This design was run with a modified .lib file in place of the original IHP SG13G2 PDK's. Gate delays, capacitances and power were changed (see the excerpt below), so these are not the results of the original IHP SG13G2. The PDK's .lef, .gds and wire RC files are unchanged.

==> src/rtl/unified_mem_arbiter.sv <==
// rtl/unified_mem_arbiter.sv - single-port unified memory arbiter between Fetch and Memory stages
// Three-state transaction FSM with round-robin conflict resolution and per-stage stall requests.
module unified_mem_arbiter #(
  parameter int ADDR_W = 32,
  parameter int DATA_W = 32
) (
  input  logic              clk,
  input  logic              rst,
  input  logic              if_req,
  input  logic [ADDR_W-1:0] if_addr,
  output logic [DATA_W-1:0] if_rdata,
  output logic              if_valid,
  input  logic              dm_read,
  input  logic              dm_write,
  input  logic [ADDR_W-1:0] dm_addr,
  input  logic [DATA_W-1:0] dm_wdata,
  output logic [DATA_W-1:0] dm_rdata,
  output logic              dm_done,
  output logic              mem_en,
  output logic              mem_we,
  output logic [ADDR_W-1:0] mem_addr,
  output logic [DATA_W-1:0] mem_wdata,
  input  logic [DATA_W-1:0] mem_rdata,
  input  logic              mem_ready,
  output logic              StallIF,
  output logic              StallMEM
);

  typedef enum logic [1:0] {IDLE, XFER, RESP} state_t;

  localparam logic GRANT_FETCH = 1'b0;
  localparam logic GRANT_DATA  = 1'b1;

  state_t              state_q, state_d;
  logic                grant_q, grant_d;
  logic                last_grant_q, last_grant_d;
  logic [ADDR_W-1:0]   addr_q, addr_d;
  logic [DATA_W-1:0]   wdata_q, wdata_d;
  logic                we_q, we_d;
  logic [DATA_W-1:0]   rdata_q, rdata_d;
  logic                if_valid_q, if_valid_d;
  logic                dm_done_q, dm_done_d;
  logic                data_req;

  assign data_req = dm_read | dm_write;

  always_ff @(posedge clk) begin
    if (rst) begin
      state_q      <= IDLE;
      grant_q      <= GRANT_FETCH;
      last_grant_q <= GRANT_FETCH;
      addr_q       <= '0;
      wdata_q      <= '0;
      we_q         <= 1'b0;
      rdata_q      <= '0;
      if_valid_q   <= 1'b0;
      dm_done_q    <= 1'b0;
    end else begin
      state_q      <= state_d;
      grant_q      <= grant_d;
      last_grant_q <= last_grant_d;
      addr_q       <= addr_d;
      wdata_q      <= wdata_d;
      we_q         <= we_d;
      rdata_q      <= rdata_d;
      if_valid_q   <= if_valid_d;
      dm_done_q    <= dm_done_d;
    end
  end

  always_comb begin
    state_d      = state_q;
    grant_d      = grant_q;
    last_grant_d = last_grant_q;
    addr_d       = addr_q;
    wdata_d      = wdata_q;
    we_d         = we_q;
    rdata_d      = rdata_q;
    if_valid_d   = 1'b0;
    dm_done_d    = 1'b0;
    unique case (state_q)
      IDLE: begin
        if (data_req || if_req) begin
          // On contention the side that was not served last wins.
          if (data_req && if_req) grant_d = ~last_grant_q;
          else if (data_req)      grant_d = GRANT_DATA;
          else                    grant_d = GRANT_FETCH;
          last_grant_d = grant_d;
          if (grant_d == GRANT_DATA) begin
            addr_d  = dm_addr;
            wdata_d = dm_wdata;
            we_d    = dm_write;
          end else begin
            addr_d  = if_addr;
            wdata_d = '0;
            we_d    = 1'b0;
          end
          state_d = XFER;
        end
      end
      XFER: begin
        if (mem_ready) begin
          if (!we_q) rdata_d = mem_rdata;
          if (grant_q == GRANT_DATA) dm_done_d  = 1'b1;
          else                       if_valid_d = 1'b1;
          state_d = RESP;
        end
      end
      RESP:    state_d = IDLE;
      default: state_d = IDLE;
    endcase
  end

  assign mem_en    = (state_q == XFER);
  assign mem_we    = mem_en & we_q;
  assign mem_addr  = addr_q;
  assign mem_wdata = wdata_q;
  assign if_rdata  = rdata_q;
  assign dm_rdata  = rdata_q;
  assign if_valid  = if_valid_q;
  assign dm_done   = dm_done_q;
  assign StallIF   = if_req & ~if_valid_q;
  assign StallMEM  = data_req & ~dm_done_q;

endmodule

==> config.mk <==
export PLATFORM = ihp-sg13g2
export DESIGN_NAME = unified_mem_arbiter
export DESIGN_NICKNAME = d
export VERILOG_FILES = /design/src/rtl/unified_mem_arbiter.sv
export SDC_FILE = /design/constraint.sdc
export NUM_CORES = 1
export LEC_CHECK = 0
export BUFFER_PORTS_ARGS = -buffer_cell sg13g2_buf_2
export CAP_MARGIN = 30
export CELL_PAD_IN_SITES_DETAIL_PLACEMENT = 1
export CELL_PAD_IN_SITES_GLOBAL_PLACEMENT = 1
export CORE_ASPECT_RATIO = 0.6
export CORE_UTILIZATION = 35
export CTS_BUF_LIST = sg13g2_buf_4 sg13g2_buf_8
export CTS_CLUSTER_SIZE = 7
export DETAILED_ROUTE_END_ITERATION = 10
export GPL_ROUTABILITY_DRIVEN = 0
export LIB_FILES = /design/modified/sg13g2_stdcell_typ_1p20V_25C.lib
export PLACE_DENSITY = 0.86
export REMOVE_ABC_BUFFERS = 1
export SETUP_SLACK_MARGIN = 0.1
export SYNTH_ARGS = -nofsm -noshare
export SYNTH_HDL_FRONTEND = slang
export SYNTH_SLANG_ARGS = --single-unit
export TNS_END_PERCENT = 5
==> constraint.sdc <==
create_clock -name clk -period 0.8 [get_ports clk]
set_input_delay 0.16 -clock clk [delete_from_list [all_inputs] [get_ports clk]]
set_output_delay 0.16 -clock clk [all_outputs]
set_load 0.1 [all_outputs]
==> ihp-sg13g2_excerpts/config.mk <==
# Excerpt of ihp-sg13g2/config.mk
# The design's config.mk overrides what is set with ?=.
export DONT_USE_CELLS += \
sg13g2_lgcp_1 \
sg13g2_sighold \
sg13g2_slgcp_1 \
sg13g2_dfrbp_2
export IO_PLACER_V ?= Metal2
export IO_PLACER_H ?= Metal3
export MIN_ROUTING_LAYER    ?= Metal2
export MAX_ROUTING_LAYER    ?= Metal5
==> ihp-sg13g2_excerpts/tech.lef <==
# Excerpt of ihp-sg13g2/lef/sg13g2_tech.lef
LAYER Metal2
  TYPE ROUTING ;
  DIRECTION VERTICAL ;
  PITCH 0.48 ;
  WIDTH 0.20 ;
END Metal2
LAYER Metal3
  TYPE ROUTING ;
  DIRECTION HORIZONTAL ;
  PITCH 0.42 ;
  WIDTH 0.20 ;
END Metal3
LAYER Metal4
  TYPE ROUTING ;
  DIRECTION VERTICAL ;
  PITCH 0.48 ;
  WIDTH 0.20 ;
END Metal4
LAYER Metal5
  TYPE ROUTING ;
  DIRECTION HORIZONTAL ;
  PITCH 0.42 ;
  WIDTH 0.20 ;
END Metal5
# Excerpt of ihp-sg13g2/lef/sg13g2_stdcell.lef
SITE CoreSite
  CLASS CORE ;
  SIZE 0.48 BY 3.78 ;
END CoreSite
==> ihp-sg13g2_excerpts/setRC.tcl <==
# Excerpt of ihp-sg13g2/setRC.tcl
# Resistance in kohm and capacitance in pF, per um of wire. Final timing uses extracted values instead.
set_layer_rc -layer Metal2 -resistance 2.53519E-03 -capacitance 1.69121E-04
set_layer_rc -layer Metal3 -resistance 1.54329E-03 -capacitance 1.82832E-04
set_layer_rc -layer Metal4 -resistance 6.31424E-04 -capacitance 1.66454E-04
set_layer_rc -layer Metal5 -resistance 6.84051E-04 -capacitance 8.57431E-05
set_wire_rc -signal -resistance 2.07259E-03 -capacitance 1.73072E-04
set_wire_rc -clock -resistance 2.48603E-03 -capacitance 1.44812E-04
==> ihp-sg13g2_excerpts/modified/cells.lib <==
/* modified .lib: these are not the original PDK's values */
/* An excerpt, not the whole library; the values are the modified ones that the flow read. Cells:
   for some kinds of gate, the type with the most instances after synthesis (run 1). It also covers
   part of the worst setup path after synthesis (run 1). Delay tables are given for some arcs of
   that path, cut to the rows and columns near its slews and loads. Further tables are examples,
   with their first few index points only. Everything else is left out. */
/* /design/modified/sg13g2_stdcell_typ_1p20V_25C.lib (modified) */
library (sg13g2_stdcell_typ_1p20V_25C) {
  delay_model : table_lookup;
  capacitive_load_unit (1,pf);
  leakage_power_unit : "1pW";
  time_unit : "1ns";
  voltage_unit : "1V";
  nom_voltage : 1.2;
  power_lut_template (POWER_7x7ds1) {
    variable_1 : input_transition_time;
    variable_2 : total_output_net_capacitance;
  }
  lu_table_template (TIMING_DELAY_7x7ds1) {
    variable_1 : input_net_transition;
    variable_2 : total_output_net_capacitance;
  }
  power_lut_template (passive_POWER_7x1ds1) {
    variable_1 : input_transition_time;
  }
  cell (sg13g2_a21oi_1) {
    area : 9.072;
    cell_leakage_power : 127.069;
    pin (Y) {
      direction : "output";
      function : "!((A1*A2)+B1)";
      max_capacitance : 0.3;
      timing () {
        related_pin : "A1";
        timing_sense : negative_unate;
        timing_type : combinational;
        cell_rise (TIMING_DELAY_7x7ds1) {
          index_1 ("0.0186, 0.0966");
          index_2 ("0.001, 0.0234");
          values ( \
            "0.032368, 0.123305", \
            "0.050127, 0.145702" \
          );
        }
      }
      internal_power () {
        related_pin : "B1";
        rise_power (POWER_7x7ds1) {
          index_1 ("0.0186, 0.0966, 0.174");
          index_2 ("0.001, 0.0234, 0.039");
          values ( \
            "0.00330717, 0.00396702, 0.00390615", \
            "0.00321951, 0.00360002, 0.00367084", \
            "0.00344661, 0.00348712, 0.00357487" \
          );
        }
      }
    }
    pin (A1) {
      direction : "input";
      capacitance : 0.00388796;
    }
    pin (A2) {
      direction : "input";
      capacitance : 0.00393384;
    }
    pin (B1) {
      direction : "input";
      capacitance : 0.00371299;
    }
  }
  cell (sg13g2_and2_1) {
    area : 9.072;
    cell_leakage_power : 163.756;
    pin (X) {
      direction : "output";
      function : "(A*B)";
      max_capacitance : 0.3;
      timing () {
        related_pin : "B";
        timing_sense : positive_unate;
        timing_type : combinational;
        cell_rise (TIMING_DELAY_7x7ds1) {
          index_1 ("0.3294, 0.6408");
          index_2 ("0.0648, 0.108, 0.18");
          values ( \
            "0.246223, 0.332549, 0.476138", \
            "0.281374, 0.367314, 0.510853" \
          );
        }
      }
    }
    pin (A) {
      direction : "input";
      capacitance : 0.00310192;
    }
    pin (B) {
      direction : "input";
      capacitance : 0.00309407;
    }
  }
  cell (sg13g2_buf_1) {
    area : 7.2576;
    cell_leakage_power : 126.865;
    pin (X) {
      direction : "output";
      function : "A";
      max_capacitance : 0.3;
      timing () {
        related_pin : "A";
        timing_sense : positive_unate;
        timing_type : combinational;
        cell_rise (TIMING_DELAY_7x7ds1) {
          index_1 ("0.0186, 0.0966");
          index_2 ("0.001, 0.0234");
          values ( \
            "0.0412517, 0.0957114", \
            "0.0688687, 0.123859" \
          );
        }
      }
    }
    pin (A) {
      direction : "input";
      capacitance : 0.00215022;
    }
  }
  cell (sg13g2_dfrbpq_1) {
    area : 48.9888;
    cell_leakage_power : 311.415;
    pin (Q) {
      direction : "output";
      function : "IQ";
      max_capacitance : 0.3;
      timing () {
        related_pin : "CLK";
        timing_sense : non_unate;
        timing_type : rising_edge;
        cell_fall (TIMING_DELAY_7x7ds1) {
          index_1 ("0.0186, 0.0966");
          index_2 ("0.001, 0.0234, 0.039");
          values ( \
            "0.101828, 0.138018, 0.160862", \
            "0.12665, 0.162923, 0.185858" \
          );
        }
      }
    }
    pin (CLK) {
      direction : "input";
      capacitance : 0.00357289;
      internal_power () {
        rise_power (passive_POWER_7x1ds1) {
          index_1 ("0.0186, 0.0966, 0.174");
          values ( \
            "0.0161283, 0.0155643, 0.0156029" \
          );
        }
      }
    }
    pin (D) {
      direction : "input";
      capacitance : 0.00183131;
    }
    pin (RESET_B) {
      direction : "input";
      capacitance : 0.00656179;
    }
    ff (IQ,IQN) {
      clear : "RESET_B'";
      clocked_on : "CLK";
      next_state : "D";
    }
  }
  cell (sg13g2_inv_1) {
    area : 5.4432;
    cell_leakage_power : 40.9521;
    pin (Y) {
      direction : "output";
      function : "!(A)";
      max_capacitance : 0.3;
      timing () {
        related_pin : "A";
        timing_sense : negative_unate;
        timing_type : combinational;
        cell_rise (TIMING_DELAY_7x7ds1) {
          index_1 ("0.0186, 0.0966");
          index_2 ("0.108, 0.18, 0.3");
          values ( \
            "0.245557, 0.398993, 0.654109", \
            "0.279855, 0.433932, 0.688542" \
          );
        }
      }
    }
    pin (A) {
      direction : "input";
      capacitance : 0.00369901;
    }
  }
  cell (sg13g2_nand2_1) {
    area : 7.2576;
    cell_leakage_power : 96.6823;
    pin (Y) {
      direction : "output";
      function : "!(A*B)";
      max_capacitance : 0.3;
      internal_power () {
        related_pin : "B";
        rise_power (POWER_7x7ds1) {
          index_1 ("0.0186, 0.0966");
          index_2 ("0.001, 0.0234, 0.039");
          values ( \
            "0.00163043, 0.00175375, 0.00173312", \
            "0.00150292, 0.00163996, 0.00164431" \
          );
        }
      }
    }
    pin (A) {
      direction : "input";
      capacitance : 0.00314566;
    }
    pin (B) {
      direction : "input";
      capacitance : 0.00324615;
    }
  }
  cell (sg13g2_nand2b_1) {
    area : 9.072;
    pin (Y) {
      direction : "output";
      function : "!(!A_N*B)";
      max_capacitance : 0.3;
      timing () {
        related_pin : "A_N";
        timing_sense : positive_unate;
        timing_type : combinational;
        cell_fall (TIMING_DELAY_7x7ds1) {
          index_1 ("0.0186, 0.0966, 0.174");
          index_2 ("0.001, 0.0234");
          values ( \
            "0.0563853, 0.142817", \
            "0.0853723, 0.172338", \
            "0.103356, 0.190589" \
          );
        }
      }
    }
    pin (A_N) {
      direction : "input";
      capacitance : 0.00244398;
    }
    pin (B) {
      direction : "input";
      capacitance : 0.00329765;
    }
  }
  cell (sg13g2_nor2_1) {
    area : 7.2576;
    cell_leakage_power : 63.8511;
    pin (Y) {
      direction : "output";
      function : "!(A+B)";
      max_capacitance : 0.3;
      timing () {
        related_pin : "A";
        timing_sense : negative_unate;
        timing_type : combinational;
        cell_rise (TIMING_DELAY_7x7ds1) {
          index_1 ("0.0186, 0.0966");
          index_2 ("0.001, 0.0234");
          values ( \
            "0.0247493, 0.102021", \
            "0.0387103, 0.120384" \
          );
        }
      }
    }
    pin (A) {
      direction : "input";
      capacitance : 0.00279743;
    }
    pin (B) {
      direction : "input";
      capacitance : 0.00268554;
    }
  }
  cell (sg13g2_o21ai_1) {
    area : 9.072;
    cell_leakage_power : 72.1848;
    pin (Y) {
      direction : "output";
      function : "!((A1+A2)*B1)";
      max_capacitance : 0.3;
      timing () {
        related_pin : "A1";
        timing_sense : negative_unate;
        timing_type : combinational;
        cell_rise (TIMING_DELAY_7x7ds1) {
          index_1 ("0.0186, 0.0966, 0.174");
          index_2 ("0.001, 0.0234, 0.039");
          values ( \
            "0.0594889, 0.199028, 0.294576", \
            "0.08486, 0.227868, 0.323668", \
            "0.101357, 0.252551, 0.348701" \
          );
        }
      }
    }
    pin (A1) {
      direction : "input";
      capacitance : 0.00414701;
    }
    pin (A2) {
      direction : "input";
      capacitance : 0.00410894;
    }
    pin (B1) {
      direction : "input";
      capacitance : 0.00394784;
    }
  }
  cell (sg13g2_or2_1) {
    area : 9.072;
    cell_leakage_power : 125.236;
    pin (X) {
      direction : "output";
      function : "(A+B)";
      max_capacitance : 0.3;
      timing () {
        related_pin : "A";
        timing_sense : positive_unate;
        timing_type : combinational;
        cell_rise (TIMING_DELAY_7x7ds1) {
          index_1 ("0.0186, 0.0966, 0.174");
          index_2 ("0.001, 0.0234");
          values ( \
            "0.0428387, 0.0929792", \
            "0.0710831, 0.121621", \
            "0.0892977, 0.140497" \
          );
        }
      }
    }
    pin (A) {
      direction : "input";
      capacitance : 0.00318469;
    }
    pin (B) {
      direction : "input";
      capacitance : 0.00296328;
    }
  }
  cell (sg13g2_tiehi) {
    area : 7.2576;
    cell_leakage_power : 40.0656;
    pin (L_HI) {
      direction : "output";
      function : "1";
    }
  }
}
(results with the modified .lib)
Word level (Yosys, flattened, before mapping)
Cells that the tools add are included.

word-level totals
  bits in registers = 102
  input bits = 134
  output and inout port bits = 134

cells by class
  equal/unequal tests = 3
  multiplexer cells = 12
  bitwise logic cells = 10
  reduce and logical (&&, ||, !) cells = 7

operators with widths
  operator                                               number
  two-way mux 32 bit                                     2
  two-way mux 1 bit                                      7
  NOT 1 bit                                              6
  two-way mux 2 bit                                      2
  case mux 2 bit (2 select lines)                        1
  AND reduction 2 bit                                    2
  AND 1 bit                                              3
  AND reduction 3 bit                                    1
  OR reduction 3 bit                                     1
  == test 2 x 1 -> 1 bit, second input constant          1
  logical NOT 2 bit                                      1
  inequality test 2 x 1 -> 1 bit, second input constant  1
  inequality test 2 bit, second input constant           1
  logical AND 1 bit                                      1
  logical OR 1 bit                                       1
  OR 1 bit                                               1

Longest topological paths before layout
Gate-level depths: netlist (run 1).

  word-level depth = 6
  gate-level depth with buffers = 7

Worst setup path before layout (run 1)
OpenSTA, ideal clock, no wires.

  path type = flip-flop to output port
  start point = reg state_q[1]
  end point = out mem_we
  arrival time = 781 ps
  data required time = 640 ps
  slack = -141 ps
  cell stages (with the launch flop) = 4
  cells stage by stage = dfrbpq_1 nand2b_1 inv_1 and2_1

between the ends
  cells in the longest elaborated chain, start to end = 2

ends and longest elaborated chain
  what                    RTL line  text
  from (decl)             34        state_t state_q, state_d;
  from (signal assigned)  59        state_q <= state_d;
  == test 2 x 1 -> 1 bit  114       assign mem_en = (state_q == XFER);
  net mem_en              19        output logic mem_en,
  AND 1 bit               115       assign mem_we = mem_en & we_q;
  to (decl)               20        output logic mem_we,

The timed path passes the listed nets, and every way through them passes these cells.

Worst setup path after layout (run 1)
  start point = reg state_q[1]
  end point = reg addr_q[6] (netlist: mem_addr[6])

between the ends
  cells in the longest elaborated chain, start to end = 2

ends and longest elaborated chain
  what                           RTL line  text
  logical NOT 2 bit              81        unique case (state_q)
  AND reduction 2 bit (no line)  --
  to (signal assigned)           62        addr_q <= addr_d;
  to (decl)                      37        logic [ADDR_W-1:0] addr_q, addr_d;

Every way passes these cells.
A chain may end at the register's enable or synchronous reset.

The excerpt's cells in the synthesized netlist (run 1)
instances and area
  library cell                  number  total area (um^2)
  dfrbpq_1                      102     4996.9
  nand2_1                       99      718.5
  a21oi_1                       98      889.1
  buf_1                         58      420.9
  nor2_1                        37      268.5
  o21ai_1                       34      308.4
  and2_1                        3       27.2
  inv_1                         3       16.3
  nand2b_1                      1       9.1
  or2_1                         1       9.1
  tiehi                         1       7.3
  types not in the excerpt (7)  54      555.8
  total                         491     8227.1

Slew, load and delay along the worst setup path after synthesis (run 1)
OpenSTA, ideal clock, no wires.

launch
  path type = flip-flop to output port
  launch clock arrival = 0.0000 ns

arc by arc
  library cell  timing arc  transitions   input slew (ns)  output load (pF)  arc delay (ns)
  dfrbpq_1      CLK to Q    rise to fall  0.0000           0.0080            0.1072
  nand2b_1      A_N to Y    fall to fall  0.0228           0.0088            0.0882
  inv_1         A to Y      fall to rise  0.0588           0.1099            0.2674
  and2_1        B to X      rise to rise  0.3451           0.1000            0.3183

end of the path
  arrival time = 0.7811 ns
  data required time = 0.6400 ns
  slack = -0.1411 ns

(results with the modified .lib)
==> impl_metrics.prom, run 1 <==
# TYPE chip_impl_metric gauge
chip_impl_metric{name="drv_fanout",unit=""} 1
chip_impl_metric{name="clk_path_buf_depth",unit=""} 2
chip_impl_metric{name="cts_made_buffers",unit=""} 17
chip_impl_metric{name="final_layout_size_suffix_gt1_share",unit="%"} 37.1
chip_impl_metric{name="initial_utilization",unit="%"} 35.6
chip_impl_info{name="crit_path_cell_trace",value="buf_1 -> nor2_1 -> o21ai_1 -> buf_2 -> buf_2 -> buf_8 -> a21oi_1 -> a21oi_1"} 1
chip_impl_info{name="cpLargestDelayFamily",value="buffers and inverters"} 1
chip_impl_info{name="worstHoldPathType",value="in2reg"} 1
chip_impl_info{name="startpoint_type",value="register"} 1
chip_impl_metric{name="grt_start_max_net_pins",unit=""} 17
chip_impl_metric{name="fp.dieArea",unit="mm^2"} 0.0358
chip_impl_metric{name="power.density",unit="mW/mm^2"} 1490
chip_impl_info{name="worstSetupPathType",value="reg2reg"} 1
chip_impl_metric{name="die_x",unit="um"} 233
chip_impl_metric{name="cp.buffers_inverters",unit=""} 4
chip_impl_metric{name="critPathMaxStageDelay",unit="ns"} 0.12
chip_impl_metric{name="drv_cap",unit=""} 0
chip_impl_metric{name="core_area",unit="mm^2"} 0.0231
chip_impl_metric{name="floorplan.die.height",unit="um"} 154
chip_impl_metric{name="share_clk_of_total_power",unit="%"} 20.3
chip_impl_metric{name="post_synth_instance_area",unit="mm^2"} 0.00823
chip_impl_metric{name="dp_slack",unit="ns"} -0.111
chip_impl_info{name="critical-path-slowest-cell",value="dfrbpq_2"} 1
chip_impl_metric{name="place.detailed.hpwl",unit="um"} 21300
chip_impl_metric{name="finalClockSkew",unit="ns"} 0.00410
chip_impl_metric{name="vias_per_cell",unit=""} 5.12
chip_impl_metric{name="max_clock_freq",unit="GHz"} 1.27
chip_impl_metric{name="insertion_delay",unit="ns"} 0.19
chip_impl_metric{name="worst_ep_arrival_time",unit="ns"} 0.89
chip_impl_metric{name="first_iteration_detailed_routing_drc_count",unit=""} 186
chip_impl_info{name="violations",value="fanout limit"} 1
chip_impl_metric{name="finalCriticalPeriod",unit="ns"} 0.788
chip_impl_metric{name="global_route_wire_length_before_repair",unit="um"} 37400
chip_impl_metric{name="max-slew-margin-rel",unit="%"} 92.2
chip_impl_metric{name="grt.overflow.total",unit=""} 0
chip_impl_metric{name="combined_area_of_the_multi_input_logic_cells",unit="mm^2"} 0.00269
chip_impl_metric{name="avgSynthCellArea",unit="um^2"} 16.8
chip_impl_metric{name="placed_cells_incl_taps",unit=""} 872
chip_impl_metric{name="power_frac_comb",unit="%"} 21.3
chip_impl_metric{name="drt-pass1-iter-count",unit=""} 4
chip_impl_info{name="cts_root_buffer",value="buf_8"} 1
chip_impl_metric{name="p_leak",unit="uW"} 0.498
chip_impl_metric{name="netSwitchingFraction",unit="%"} 22.5
chip_impl_metric{name="io-pin-count",unit=""} 268
chip_impl_info{name="critical_path.endpoint_type",value="register"} 1
chip_impl_metric{name="track_usage",unit="%"} 9.23
chip_impl_metric{name="final_hold_viol_count",unit=""} 0
chip_impl_metric{name="htree_num_levels",unit=""} 4
chip_impl_metric{name="timing.final.crit_share",unit="%"} 98.5
chip_impl_metric{name="antenna_found_initial",unit=""} 0
chip_impl_metric{name="areaGrowthSynthToFinish",unit="%"} 54.2
chip_impl_metric{name="antenna-diode-count",unit=""} 0
chip_impl_metric{name="synth-seq-area-share",unit="%"} 60.7
chip_impl_metric{name="vias_in_the_first_global_route",unit=""} 5082
chip_impl_metric{name="final_antenna_net_count",unit=""} 0
chip_impl_info{name="cts_tree",value="done"} 1
chip_impl_metric{name="synth_warnings",unit=""} 1
chip_impl_metric{name="wl_per_cell",unit="um"} 28.5
chip_impl_metric{name="drt-total-wl",unit="um"} 25700
chip_impl_metric{name="detailed_place.area",unit="mm^2"} 0.0118
chip_impl_metric{name="final_design_area_no_fill",unit="mm^2"} 0.0127
chip_impl_metric{name="clk_pin_slew_worst_paths",unit="ns"} 0.03
chip_impl_metric{name="power.sequential.fraction",unit="%"} 58.4
chip_impl_metric{name="timing.final.setup_violations",unit=""} 0
chip_impl_info{name="grt_setup_unrepaired",value="yes"} 1
chip_impl_metric{name="non_filler_instance_count_after_layout",unit=""} 903
chip_impl_metric{name="vias",unit=""} 4627
chip_impl_metric{name="floorplan.rows",unit=""} 31
chip_impl_metric{name="remaining_drc_errors",unit=""} 0
chip_impl_metric{name="critical_path_peak_fanout",unit=""} 8
chip_impl_metric{name="port_buffers",unit=""} 267
chip_impl_metric{name="tightestPinTransition",unit="ns"} 0.195
chip_impl_metric{name="ir_worst_vdd",unit="uV"} 38300
chip_impl_metric{name="synth_seq_cells",unit=""} 102
chip_impl_metric{name="worst_ep_required_time",unit="ns"} 0.91
chip_impl_metric{name="synth_cell_types",unit=""} 18
chip_impl_metric{name="numClockSinks",unit=""} 102
chip_impl_metric{name="post_synth_inst_count",unit=""} 491
chip_impl_metric{name="n_tap_cell",unit=""} 0
chip_impl_metric{name="final.setup.worst_slack",unit="ns"} 0.0117
chip_impl_metric{name="layout.filler_cells",unit=""} 1610
chip_impl_metric{name="p_int",unit="uW"} 14600
chip_impl_metric{name="final_net_count",unit=""} 1029
chip_impl_metric{name="drv_slew",unit=""} 0
chip_impl_metric{name="sequential_cell_area",unit="mm^2"} 0.00500
chip_impl_metric{name="netSwitchingPower",unit="uW"} 4240
chip_impl_info{name="run_status",value="finished, violations left"} 1
chip_impl_metric{name="timing.hold.ws",unit="ns"} 0.0969
-- cell families (layout without fill, tap and decap cells) --
group | after synthesis | count (layout) | synth area share (%)
buffers and inverters | 73 | 384 | 6.64
other | 1 | 102 | 0.0882
DFF | 102 | 102 | 60.7
AOI/OAI and AO/OA | 164 | 164 | 18.8
and+or+nand+nor | 151 | 151 | 13.8
-- routing by layer --
metal | track usage, % | vias up | routed length, um
Metal5 | 0 | - | 0
Metal4 | 0.0494 | 0 | 396
Metal3 | 14.4 | 70 | 10700
Metal2 | 23.5 | 2121 | 14600
Metal1 | - | 2436 | -
-- cell usage in the layout, fill, tap and decap left out, drive strengths merged --
cell,n
or2,1
a21oi,98
nor2b,3
nor4,1
nand3b,2
and2,3
o21ai,34
tiehi,102
nand3,1
a22oi,32
inv,13
nor3,3
dfrbpq,102
buf,371
nor2,37
nand2,99
nand2b,1
-- what timing repair did --
| action | CTS | global route |
|---|---|---|
| setup endpoints to repair | 38 | 147 |
| pin swaps | 1 | 1 |
| setup buffers | 4 | 0 |
| hold buffers | 0 | 0 |
| resized for setup | 6 | 66 |
-- per-stage QoR --
step                      power, uW  util, %  setup TNS, ns
after global routing          19400     54.9         -0.739
final                         18900     54.9              0
after global placement        14900     51.0          -2.07
after floorplan               13400        -        -112.03
after CTS                     18800     53.3              0
after detailed placement      14900     51.0          -4.02
-- flip-flops by register name, indices dropped and copies added, names as in the netlist --
register / count
mem_addr: 32
if_valid: 1
last_grant_q: 1
we_q: 1
state_q: 2
dm_rdata: 32
dm_done: 1
mem_wdata: 32
-- cell type report --
| cell class | count | area share (%) |
|---|---|---|
| clock inverters | 10 | 0.429 |
| repair buffers | 354 | 29.8 |
| flip-flops and latches | 102 | 39.4 |
| inverters | 3 | 0.143 |
| multi-input cells | 315 | 21.2 |
| clock buffers | 17 | 3.16 |
| tie cells | 102 | 5.84 |
-- tightest hold or removal path, delay by kind of cell --
kind | cells | cell delay [ns]
AO/OA/AOI/OAI | 1 | 0.04
buffers and inverters | 1 | 0.05
AND/OR/NAND/NOR | 1 | 0.02
-- power groups by stage --
stage                     Clock [uW]  Sequential [uW]  Combinational [uW]
final                           3830            11000                4020
after global routing            4120            11000                4210
after CTS                       3900            11000                3880
after detailed placement           0            11100                3850
after global placement             0            11100                3810
after floorplan                    0            12600                 815
-- worst paths after layout --
| check | from | to | slack (ns) | cells past startpoint |
|---|---|---|---|---|
| worst max-delay path | state_q[1]$_SDFFE_PP0P_ | mem_addr[6]$_SDFFE_PP0P_ | 0.01 | 8 |
| worst min-delay path | dm_wdata[19] | mem_wdata[19]$_SDFFE_PP0P_ | 0.1 | 3 |
| worst max register to register | state_q[1]$_SDFFE_PP0P_ | mem_addr[6]$_SDFFE_PP0P_ | 0.01 | 8 |
| worst min register to register | mem_wdata[6]$_SDFFE_PP0P_ | mem_wdata[6]$_SDFFE_PP0P_ | 0.20 | 2 |
-- cell usage after synthesis --
cell type | number | share of area (%)
nor2b_1 | 3 | 0.33
a21oi_1 | 98 | 11
nand2b_1 | 1 | 0.11
nor4_1 | 1 | 0.13
dfrbpq_1 | 102 | 61
o21ai_1 | 34 | 3.7
tiehi | 1 | 0.088
inv_1 | 3 | 0.20
nand2_1 | 99 | 8.7
nor2_1 | 37 | 3.3
and2_1 | 3 | 0.33
nand3_1 | 1 | 0.11
buf_2 | 12 | 1.3
buf_1 | 58 | 5.1
a22oi_1 | 32 | 4.2
nor3_1 | 3 | 0.33
nand3b_1 | 2 | 0.31
or2_1 | 1 | 0.11
No activity file was read; power rests on OpenSTA's default activity.
==> inputs of run 2 (changes only) <==
clock period = 0.81 ns   (was 0.8 ns; I/O delays follow)
(results with the modified .lib)
==> run 2 against run 1 <==
- the run ends with fanout limit, setup timing unresolved
- first-iteration DRC count grew 20%
- via count up 3.2%
- worst hold slack better by 0.0078 ns
- worst setup slack lost 0.013 ns
- sequential share of layout area is 1.3 points lower
- core utilization is 1.9 points higher
- combinational power rose by 5.5%
- register-to-register slack barely moved
- critical path depth up 2
- clock power down 1%
- maximum frequency shrank 2.9%
- critical path type unchanged
- largest cell class unchanged
- highest routed layer unchanged
==> impl_metrics.prom, run 2 (synthesis gave the netlist of run 1 again) <==
# TYPE chip_impl_metric gauge
chip_impl_metric{name="vias_per_cell",unit=""} 5.25
chip_impl_metric{name="drt-pass1-iter-count",unit=""} 4
chip_impl_metric{name="die_x",unit="um"} 233
chip_impl_info{name="violations",value="fanout limit, setup timing"} 1
chip_impl_metric{name="initial_utilization",unit="%"} 35.6
chip_impl_info{name="crit-reg2reg-launch",value="state_q[1]$_SDFFE_PP0P_"} 1
chip_impl_metric{name="cts_made_buffers",unit=""} 17
chip_impl_metric{name="worstHoldPathCells",unit=""} 3
chip_impl_metric{name="tightestPinTransition",unit="ns"} 0.196
chip_impl_metric{name="metal2_length",unit="um"} 15700
chip_impl_metric{name="setup_tns",unit="ns"} -0.00162
chip_impl_metric{name="dr_wl_metal3",unit="um"} 11200
chip_impl_metric{name="fp.dieArea",unit="mm^2"} 0.0358
chip_impl_metric{name="final_layout_size_suffix_gt1_share",unit="%"} 44.9
chip_impl_metric{name="critPathMaxStageDelay",unit="ns"} 0.12
chip_impl_metric{name="p_leak",unit="uW"} 0.487
chip_impl_metric{name="areaGrowthSynthToFinish",unit="%"} 59.4
chip_impl_metric{name="p_int",unit="uW"} 14600
chip_impl_metric{name="drt-total-wl",unit="um"} 27300
chip_impl_metric{name="numClockSinks",unit=""} 102
chip_impl_info{name="grt_setup_unrepaired",value="yes"} 1
chip_impl_metric{name="clk_pin_slew_worst_paths",unit="ns"} 0.03
chip_impl_info{name="cts_root_buffer",value="buf_8"} 1
chip_impl_metric{name="share_clk_of_total_power",unit="%"} 20.0
chip_impl_metric{name="vias",unit=""} 4776
chip_impl_metric{name="holdBufCountCts",unit=""} 0
chip_impl_metric{name="remaining_drc_errors",unit=""} 0
chip_impl_metric{name="power.density",unit="mW/mm^2"} 1440
chip_impl_info{name="cpLargestDelayFamily",value="buffers and inverters"} 1
chip_impl_info{name="crit_path_cell_trace",value="nand2b_2 -> inv_2 -> buf_2 -> buf_1 -> buf_1 -> buf_2 -> buf_2 -> buf_2 -> nand2_2 -> a21oi_2"} 1
chip_impl_metric{name="htree_num_levels",unit=""} 4
chip_impl_info{name="startpoint_type",value="register"} 1
chip_impl_metric{name="worst_ep_required_time",unit="ns"} 0.92
chip_impl_info{name="critical-path-slowest-cell",value="dfrbpq_1"} 1
chip_impl_metric{name="timing.final.crit_share",unit="%"} 100
chip_impl_metric{name="critical_path_peak_fanout",unit=""} 4
chip_impl_metric{name="n_tap_cell",unit=""} 0
chip_impl_metric{name="first_iteration_detailed_routing_drc_count",unit=""} 223
chip_impl_info{name="run_status",value="finished, violations left"} 1
chip_impl_metric{name="power_frac_comb",unit="%"} 22.4
chip_impl_metric{name="dp_slack",unit="ns"} -0.0925
chip_impl_info{name="cts_tree",value="done"} 1
chip_impl_metric{name="track_usage",unit="%"} 9.43
chip_impl_metric{name="max-slew-margin-rel",unit="%"} 92.2
chip_impl_info{name="most-common-layout-cells",value="buf_2 (272), tiehi (102), dfrbpq_1 (100), nand2_1 (69), a21oi_1 (65)"} 1
chip_impl_metric{name="insertion_delay",unit="ns"} 0.19
chip_impl_info{name="critical-path-top-cell-by-count",value="buf_2"} 1
chip_impl_info{name="hold_path_startpoint",value="dm_wdata[27]"} 1
chip_impl_metric{name="drv_cap",unit=""} 0
chip_impl_metric{name="max_clock_freq",unit="GHz"} 1.23
chip_impl_metric{name="worst_ep_arrival_time",unit="ns"} 0.92
chip_impl_metric{name="clk_path_buf_depth",unit=""} 2
chip_impl_metric{name="ir_worst_vdd",unit="uV"} 33500
chip_impl_metric{name="finalCriticalPeriod",unit="ns"} 0.812
chip_impl_metric{name="vias_in_the_first_global_route",unit=""} 5159
chip_impl_metric{name="final_net_count",unit=""} 1036
chip_impl_metric{name="final_hold_viol_count",unit=""} 0
chip_impl_metric{name="antenna_found_initial",unit=""} 0
chip_impl_info{name="holdPathEnd",value="mem_wdata[27]$_SDFFE_PP0P_"} 1
chip_impl_metric{name="netSwitchingFraction",unit="%"} 22.8
chip_impl_metric{name="core_area",unit="mm^2"} 0.0231
chip_impl_metric{name="netSwitchingPower",unit="uW"} 4310
chip_impl_info{name="worstSetupPathType",value="reg2reg"} 1
chip_impl_metric{name="drv_slew",unit=""} 0
chip_impl_info{name="worstHoldPathType",value="in2reg"} 1
chip_impl_metric{name="floorplan.die.height",unit="um"} 154
chip_impl_metric{name="place.detailed.hpwl",unit="um"} 21500
chip_impl_info{name="mostFrequentLayoutCell",value="buf_2"} 1
chip_impl_info{name="worstReg2RegEnd",value="state_q[0]$_SDFFE_PP0P_"} 1
chip_impl_metric{name="grt_start_max_net_pins",unit=""} 17
chip_impl_metric{name="finalClockSkew",unit="ns"} 0.00588
chip_impl_metric{name="timing.hold.ws",unit="ns"} 0.105
chip_impl_metric{name="grt.overflow.total",unit=""} 0
chip_impl_metric{name="wl_metal4",unit="um"} 338
chip_impl_metric{name="power.sequential.fraction",unit="%"} 57.6
chip_impl_metric{name="io-pin-count",unit=""} 268
chip_impl_metric{name="antenna-diode-count",unit=""} 0
chip_impl_metric{name="sequential_cell_area",unit="mm^2"} 0.00500
chip_impl_metric{name="final.setup.worst_slack",unit="ns"} -0.00162
chip_impl_metric{name="wl_per_cell",unit="um"} 30.0
chip_impl_metric{name="layout.filler_cells",unit=""} 1604
chip_impl_metric{name="r2r_setup_slack",unit="ns"} -0.002
chip_impl_metric{name="cp.buffers_inverters",unit=""} 7
chip_impl_metric{name="combined_area_of_the_multi_input_logic_cells",unit="mm^2"} 0.00299
chip_impl_metric{name="reg2regPathDepth",unit=""} 10
chip_impl_metric{name="floorplan.rows",unit=""} 31
chip_impl_metric{name="port_buffers",unit=""} 267
chip_impl_metric{name="global_route_wire_length_before_repair",unit="um"} 38400
chip_impl_metric{name="final_antenna_net_count",unit=""} 0
chip_impl_info{name="critical_path.endpoint_type",value="register"} 1
chip_impl_metric{name="drv_fanout",unit=""} 1
chip_impl_metric{name="timing.final.setup_violations",unit=""} 1
run 2: worst max-delay path by stage:
stage / cells past startpoint / to / slack (ns) / startpoint
2_1_floorplan: 4 / we_q$_SDFFE_PP0P_ / -1.44 / dm_read
3_3_place_gp: 7 / dm_rdata[11]$_SDFFE_PP0P_ / -0.07 / state_q[1]$_SDFFE_PP0P_
3_5_place_dp: 7 / dm_rdata[13]$_SDFFE_PP0P_ / -0.09 / state_q[1]$_SDFFE_PP0P_
4_1_cts: 4 / mem_we / 0.03 / state_q[1]$_SDFFE_PP0P_
5_1_grt: 4 / mem_en / -0.05 / state_q[1]$_SDFFE_PP0P_
6_report: 10 / state_q[0]$_SDFFE_PP0P_ / -0.002 / state_q[1]$_SDFFE_PP0P_
run 2: timing repair:
action,4_1_cts,5_1_grt
hold endpoints to repair,0,0
setup buffers,10,2
resized for setup,6,125
endpoints found under the setup margin,35,106
pin swaps,1,36
run 2: routing by layer:
metal / up-vias / track usage (%) / part of all wire, %
Metal5: - / 0 / 0
Metal1: 2455 / - / -
Metal3: 66 / 14.8 / 41
Metal2: 2255 / 23.9 / 58
Metal4: 0 / 0 / 1.2
run 2: final cells by class:
cell class | instances | area share (%)
inverter | 3 | 0.138
sequential | 102 | 38.1
tie | 102 | 5.64
clock inverter | 10 | 0.415
multi-input combinational | 315 | 22.8
clock buffer | 17 | 3.06
timing repair buffer | 361 | 29.9
run 2: worst reg2reg max path: cells and delay by family (launching register included):
family / cells / stage delay (ns)
buffers and inverters: 7 / 0.40
and+or+nand+nor: 2 / 0.16
DFF: 1 / 0.12
AOI/OAI and AO/OA: 1 / 0.05
run 2: power by group through the flow:
stage / registers [uW] / logic (uW) / clock network [uW]
final: 10900 / 4240 / 3780
after floorplan: 12500 / 805 / 0
after global placement: 10900 / 3740 / 0
after CTS: 10900 / 3840 / 3840
after detailed placement: 10900 / 3790 / 0
after global routing: 10900 / 4420 / 4040
run 2: through the flow:
stage                     total power (uW)  utilization, %  cell area, um^2  cells
after CTS                            18600            53.4            12300    908
after detailed placement             14700            50.9            11800    871
after global routing                 19400            56.8            13100    910
final                                18900            56.8            13100    910
after floorplan                      13300               -             8430    522
after global placement               14700            50.9            11800    871
==> inputs of run 3 (changes only) <==
CORE_ASPECT_RATIO = 0.7   (was 0.6)
SETUP_SLACK_MARGIN = 0.2   (was 0.1)
clock period = 0.9 ns   (was 0.81 ns; I/O delays follow)
(results with the modified .lib)
==> run 3 against run 2 <==
- largest power group unchanged
- combinational power fell by 19%
- the flow finishes with violations (fanout limit)
- maximum frequency down 0.64%
- worst setup slack gained 0.085 ns
- flip-flop and latch count is the same
- core utilization is 2.3 points lower
- first-iteration DRC count fell by 22%
- critical path depth down 1
- worst hold slack gained 0.013 ns
- register-to-register slack better by 0.08 ns
- largest cell class unchanged
- via count down 3.3%
- cell count is 0.66% lower
==> impl_metrics.prom, run 3 (synthesis gave the netlist of run 1 again) <==
# TYPE chip_impl_metric gauge
chip_impl_info{name="run_status",value="finished, violations left"} 1
chip_impl_info{name="violations",value="fanout limit"} 1
chip_impl_metric{name="drt-total-wl",unit="um"} 26000
chip_impl_metric{name="finalCriticalPeriod",unit="ns"} 0.817
chip_impl_metric{name="antenna_found_initial",unit=""} 0
chip_impl_metric{name="max-slew-margin-rel",unit="%"} 91.4
chip_impl_metric{name="first_iteration_detailed_routing_drc_count",unit=""} 175
chip_impl_metric{name="wl_per_cell",unit="um"} 28.8
chip_impl_metric{name="vias",unit=""} 4617
chip_impl_metric{name="power_frac_comb",unit="%"} 20.8
chip_impl_metric{name="drv_slew",unit=""} 0
chip_impl_metric{name="drv_cap",unit=""} 0
chip_impl_metric{name="layout.filler_cells",unit=""} 1629
chip_impl_metric{name="power.density",unit="mW/mm^2"} 1340
chip_impl_metric{name="insertion_delay",unit="ns"} 0.19
chip_impl_metric{name="track_usage",unit="%"} 9.48
chip_impl_metric{name="holdBufCountCts",unit=""} 0
chip_impl_metric{name="netSwitchingPower",unit="uW"} 3740
chip_impl_metric{name="setup_tns",unit="ns"} 0
chip_impl_metric{name="remaining_drc_errors",unit=""} 0
chip_impl_metric{name="final_hold_viol_count",unit=""} 0
chip_impl_metric{name="totalPowerFinal",unit="uW"} 16600
chip_impl_metric{name="detailed_place.area",unit="mm^2"} 0.0117
chip_impl_info{name="startpoint_type",value="register"} 1
chip_impl_metric{name="htree_num_levels",unit=""} 4
chip_impl_metric{name="placed_cells_incl_taps",unit=""} 863
chip_impl_metric{name="io-pin-count",unit=""} 268
chip_impl_metric{name="vias_per_cell",unit=""} 5.11
chip_impl_metric{name="p_leak",unit="uW"} 0.485
chip_impl_metric{name="cts_made_buffers",unit=""} 17
chip_impl_metric{name="clk_path_buf_depth",unit=""} 2
chip_impl_metric{name="final_design_area_no_fill",unit="mm^2"} 0.0124
chip_impl_metric{name="core_area",unit="mm^2"} 0.0228
chip_impl_metric{name="global_route_wire_length_before_repair",unit="um"} 37800
chip_impl_metric{name="antenna-diode-count",unit=""} 0
chip_impl_metric{name="drt-pass1-iter-count",unit=""} 4
chip_impl_metric{name="die_x",unit="um"} 218
chip_impl_metric{name="share_clk_of_total_power",unit="%"} 20.2
chip_impl_metric{name="final_antenna_net_count",unit=""} 0
chip_impl_info{name="grt_setup_unrepaired",value="yes"} 1
chip_impl_metric{name="vias_in_the_first_global_route",unit=""} 5157
chip_impl_metric{name="numClockSinks",unit=""} 102
chip_impl_metric{name="dp_slack",unit="ns"} -0.0817
chip_impl_metric{name="grt_start_max_net_pins",unit=""} 17
chip_impl_info{name="critical_path.endpoint_type",value="register"} 1
chip_impl_metric{name="timing.final.setup_violations",unit=""} 0
chip_impl_metric{name="netSwitchingFraction",unit="%"} 22.5
chip_impl_metric{name="floorplan.die.height",unit="um"} 163
chip_impl_info{name="cts_tree",value="done"} 1
chip_impl_metric{name="floorplan.rows",unit=""} 33
chip_impl_metric{name="fp.dieArea",unit="mm^2"} 0.0356
chip_impl_metric{name="worst_ep_arrival_time",unit="ns"} 0.92
chip_impl_metric{name="clk_pin_slew_worst_paths",unit="ns"} 0.03
chip_impl_metric{name="p_int",unit="uW"} 12900
chip_impl_metric{name="areaGrowthSynthToFinish",unit="%"} 50.8
chip_impl_info{name="worstHoldPathType",value="in2reg"} 1
chip_impl_metric{name="grt.overflow.total",unit=""} 0
chip_impl_info{name="most-common-layout-cells",value="buf_2 (284), tiehi (102), dfrbpq_1 (101), a21oi_1 (98), nand2_1 (97)"} 1
chip_impl_metric{name="timing.final.crit_share",unit="%"} 90.8
chip_impl_metric{name="r2r_setup_slack",unit="ns"} 0.08
chip_impl_info{name="mostFrequentLayoutCell",value="buf_2"} 1
chip_impl_metric{name="port_buffers",unit=""} 267
chip_impl_metric{name="final.setup.worst_slack",unit="ns"} 0.0832
chip_impl_metric{name="max_clock_freq",unit="GHz"} 1.22
chip_impl_metric{name="n_tap_cell",unit=""} 0
chip_impl_metric{name="place.detailed.hpwl",unit="um"} 21600
chip_impl_metric{name="finalClockSkew",unit="ns"} 0.00449
chip_impl_metric{name="initial_utilization",unit="%"} 36.1
chip_impl_metric{name="tightestPinTransition",unit="ns"} 0.216
chip_impl_metric{name="final_net_count",unit=""} 1030
chip_impl_metric{name="critical_path_peak_fanout",unit=""} 7
chip_impl_metric{name="non_filler_instance_count_after_layout",unit=""} 904
chip_impl_metric{name="worst_ep_required_time",unit="ns"} 1.01
chip_impl_metric{name="ir_worst_vdd",unit="uV"} 18300
chip_impl_metric{name="drv_fanout",unit=""} 1
chip_impl_metric{name="power.sequential.fraction",unit="%"} 59.0
chip_impl_info{name="cts_root_buffer",value="buf_8"} 1
chip_impl_info{name="worstSetupPathType",value="reg2reg"} 1
chip_impl_metric{name="final_layout_size_suffix_gt1_share",unit="%"} 37.1
-- run 3: layout make-up --
type	instances	area (um^2)	share of cell area, %
flip-flops and latches	102	5000	40.3
repair buffers	355	3490	28.1
multi-input cells	315	2710	21.8
tie cells	102	740	5.96
clock buffers	17	401	3.23
clock inverters	10	54.4	0.439
inverters	3	18.1	0.146
-- run 3: what timing repair did --
action | CTS | global route
setup endpoints to repair | 92 | 233
gates resized for setup | 12 | 17
setup buffers | 11 | 3
hold endpoints to repair | 0 | 0
pin swaps | 0 | 1
-- run 3: worst max-delay path, cell delays in order (launching register included) --
cell	delay, ns
dfrbpq_1	0.12
nand2b_2	0.11
inv_2	0.04
buf_1	0.06
nand3b_1	0.10
buf_4	0.10
buf_4	0.07
buf_1	0.06
nand2_1	0.05
a21oi_1	0.05
-- run 3: power groups by stage --
stage / registers, uW / clock network (uW) / logic (uW)
detailed placement: 9860 / 0 / 3320
floorplan: 11200 / 0 / 724
global placement: 9850 / 0 / 3260
global route: 9820 / 3610 / 3610
CTS: 9790 / 3420 / 3400
finish: 9790 / 3360 / 3450
-- run 3: final timing paths --
check	from	end	cells past startpoint
max	state_q[1]$_SDFFE_PP0P_	dm_rdata[15]$_SDFFE_PP0P_	9
min	dm_wdata[9]	mem_wdata[9]$_SDFFE_PP0P_	3
max reg2reg	state_q[1]$_SDFFE_PP0P_	dm_rdata[15]$_SDFFE_PP0P_	9
min reg2reg	last_grant_q$_SDFFE_PP0P_	if_valid$_SDFF_PP0_	1
-- run 3: per-layer routing --
metal | wire [um] | global-route usage [%] | vias to the layer above
Metal4 | 247 | 0 | 0
Metal3 | 12300 | 16.4 | 43
Metal2 | 13500 | 22.1 | 2142
Metal5 | 0 | 0 | -
Metal1 | - | - | 2432
-- run 3: through the flow --
| step | util [%] | hold slack (ns) |
|---|---|---|
| after floorplan | - | 0.169 |
| after global placement | 51.1 | 0.193 |
| after detailed placement | 51.2 | 0.195 |
| after CTS | 53.9 | 0.103 |
| after global routing | 54.4 | 0.0993 |
| final | 54.4 | 0.118 |
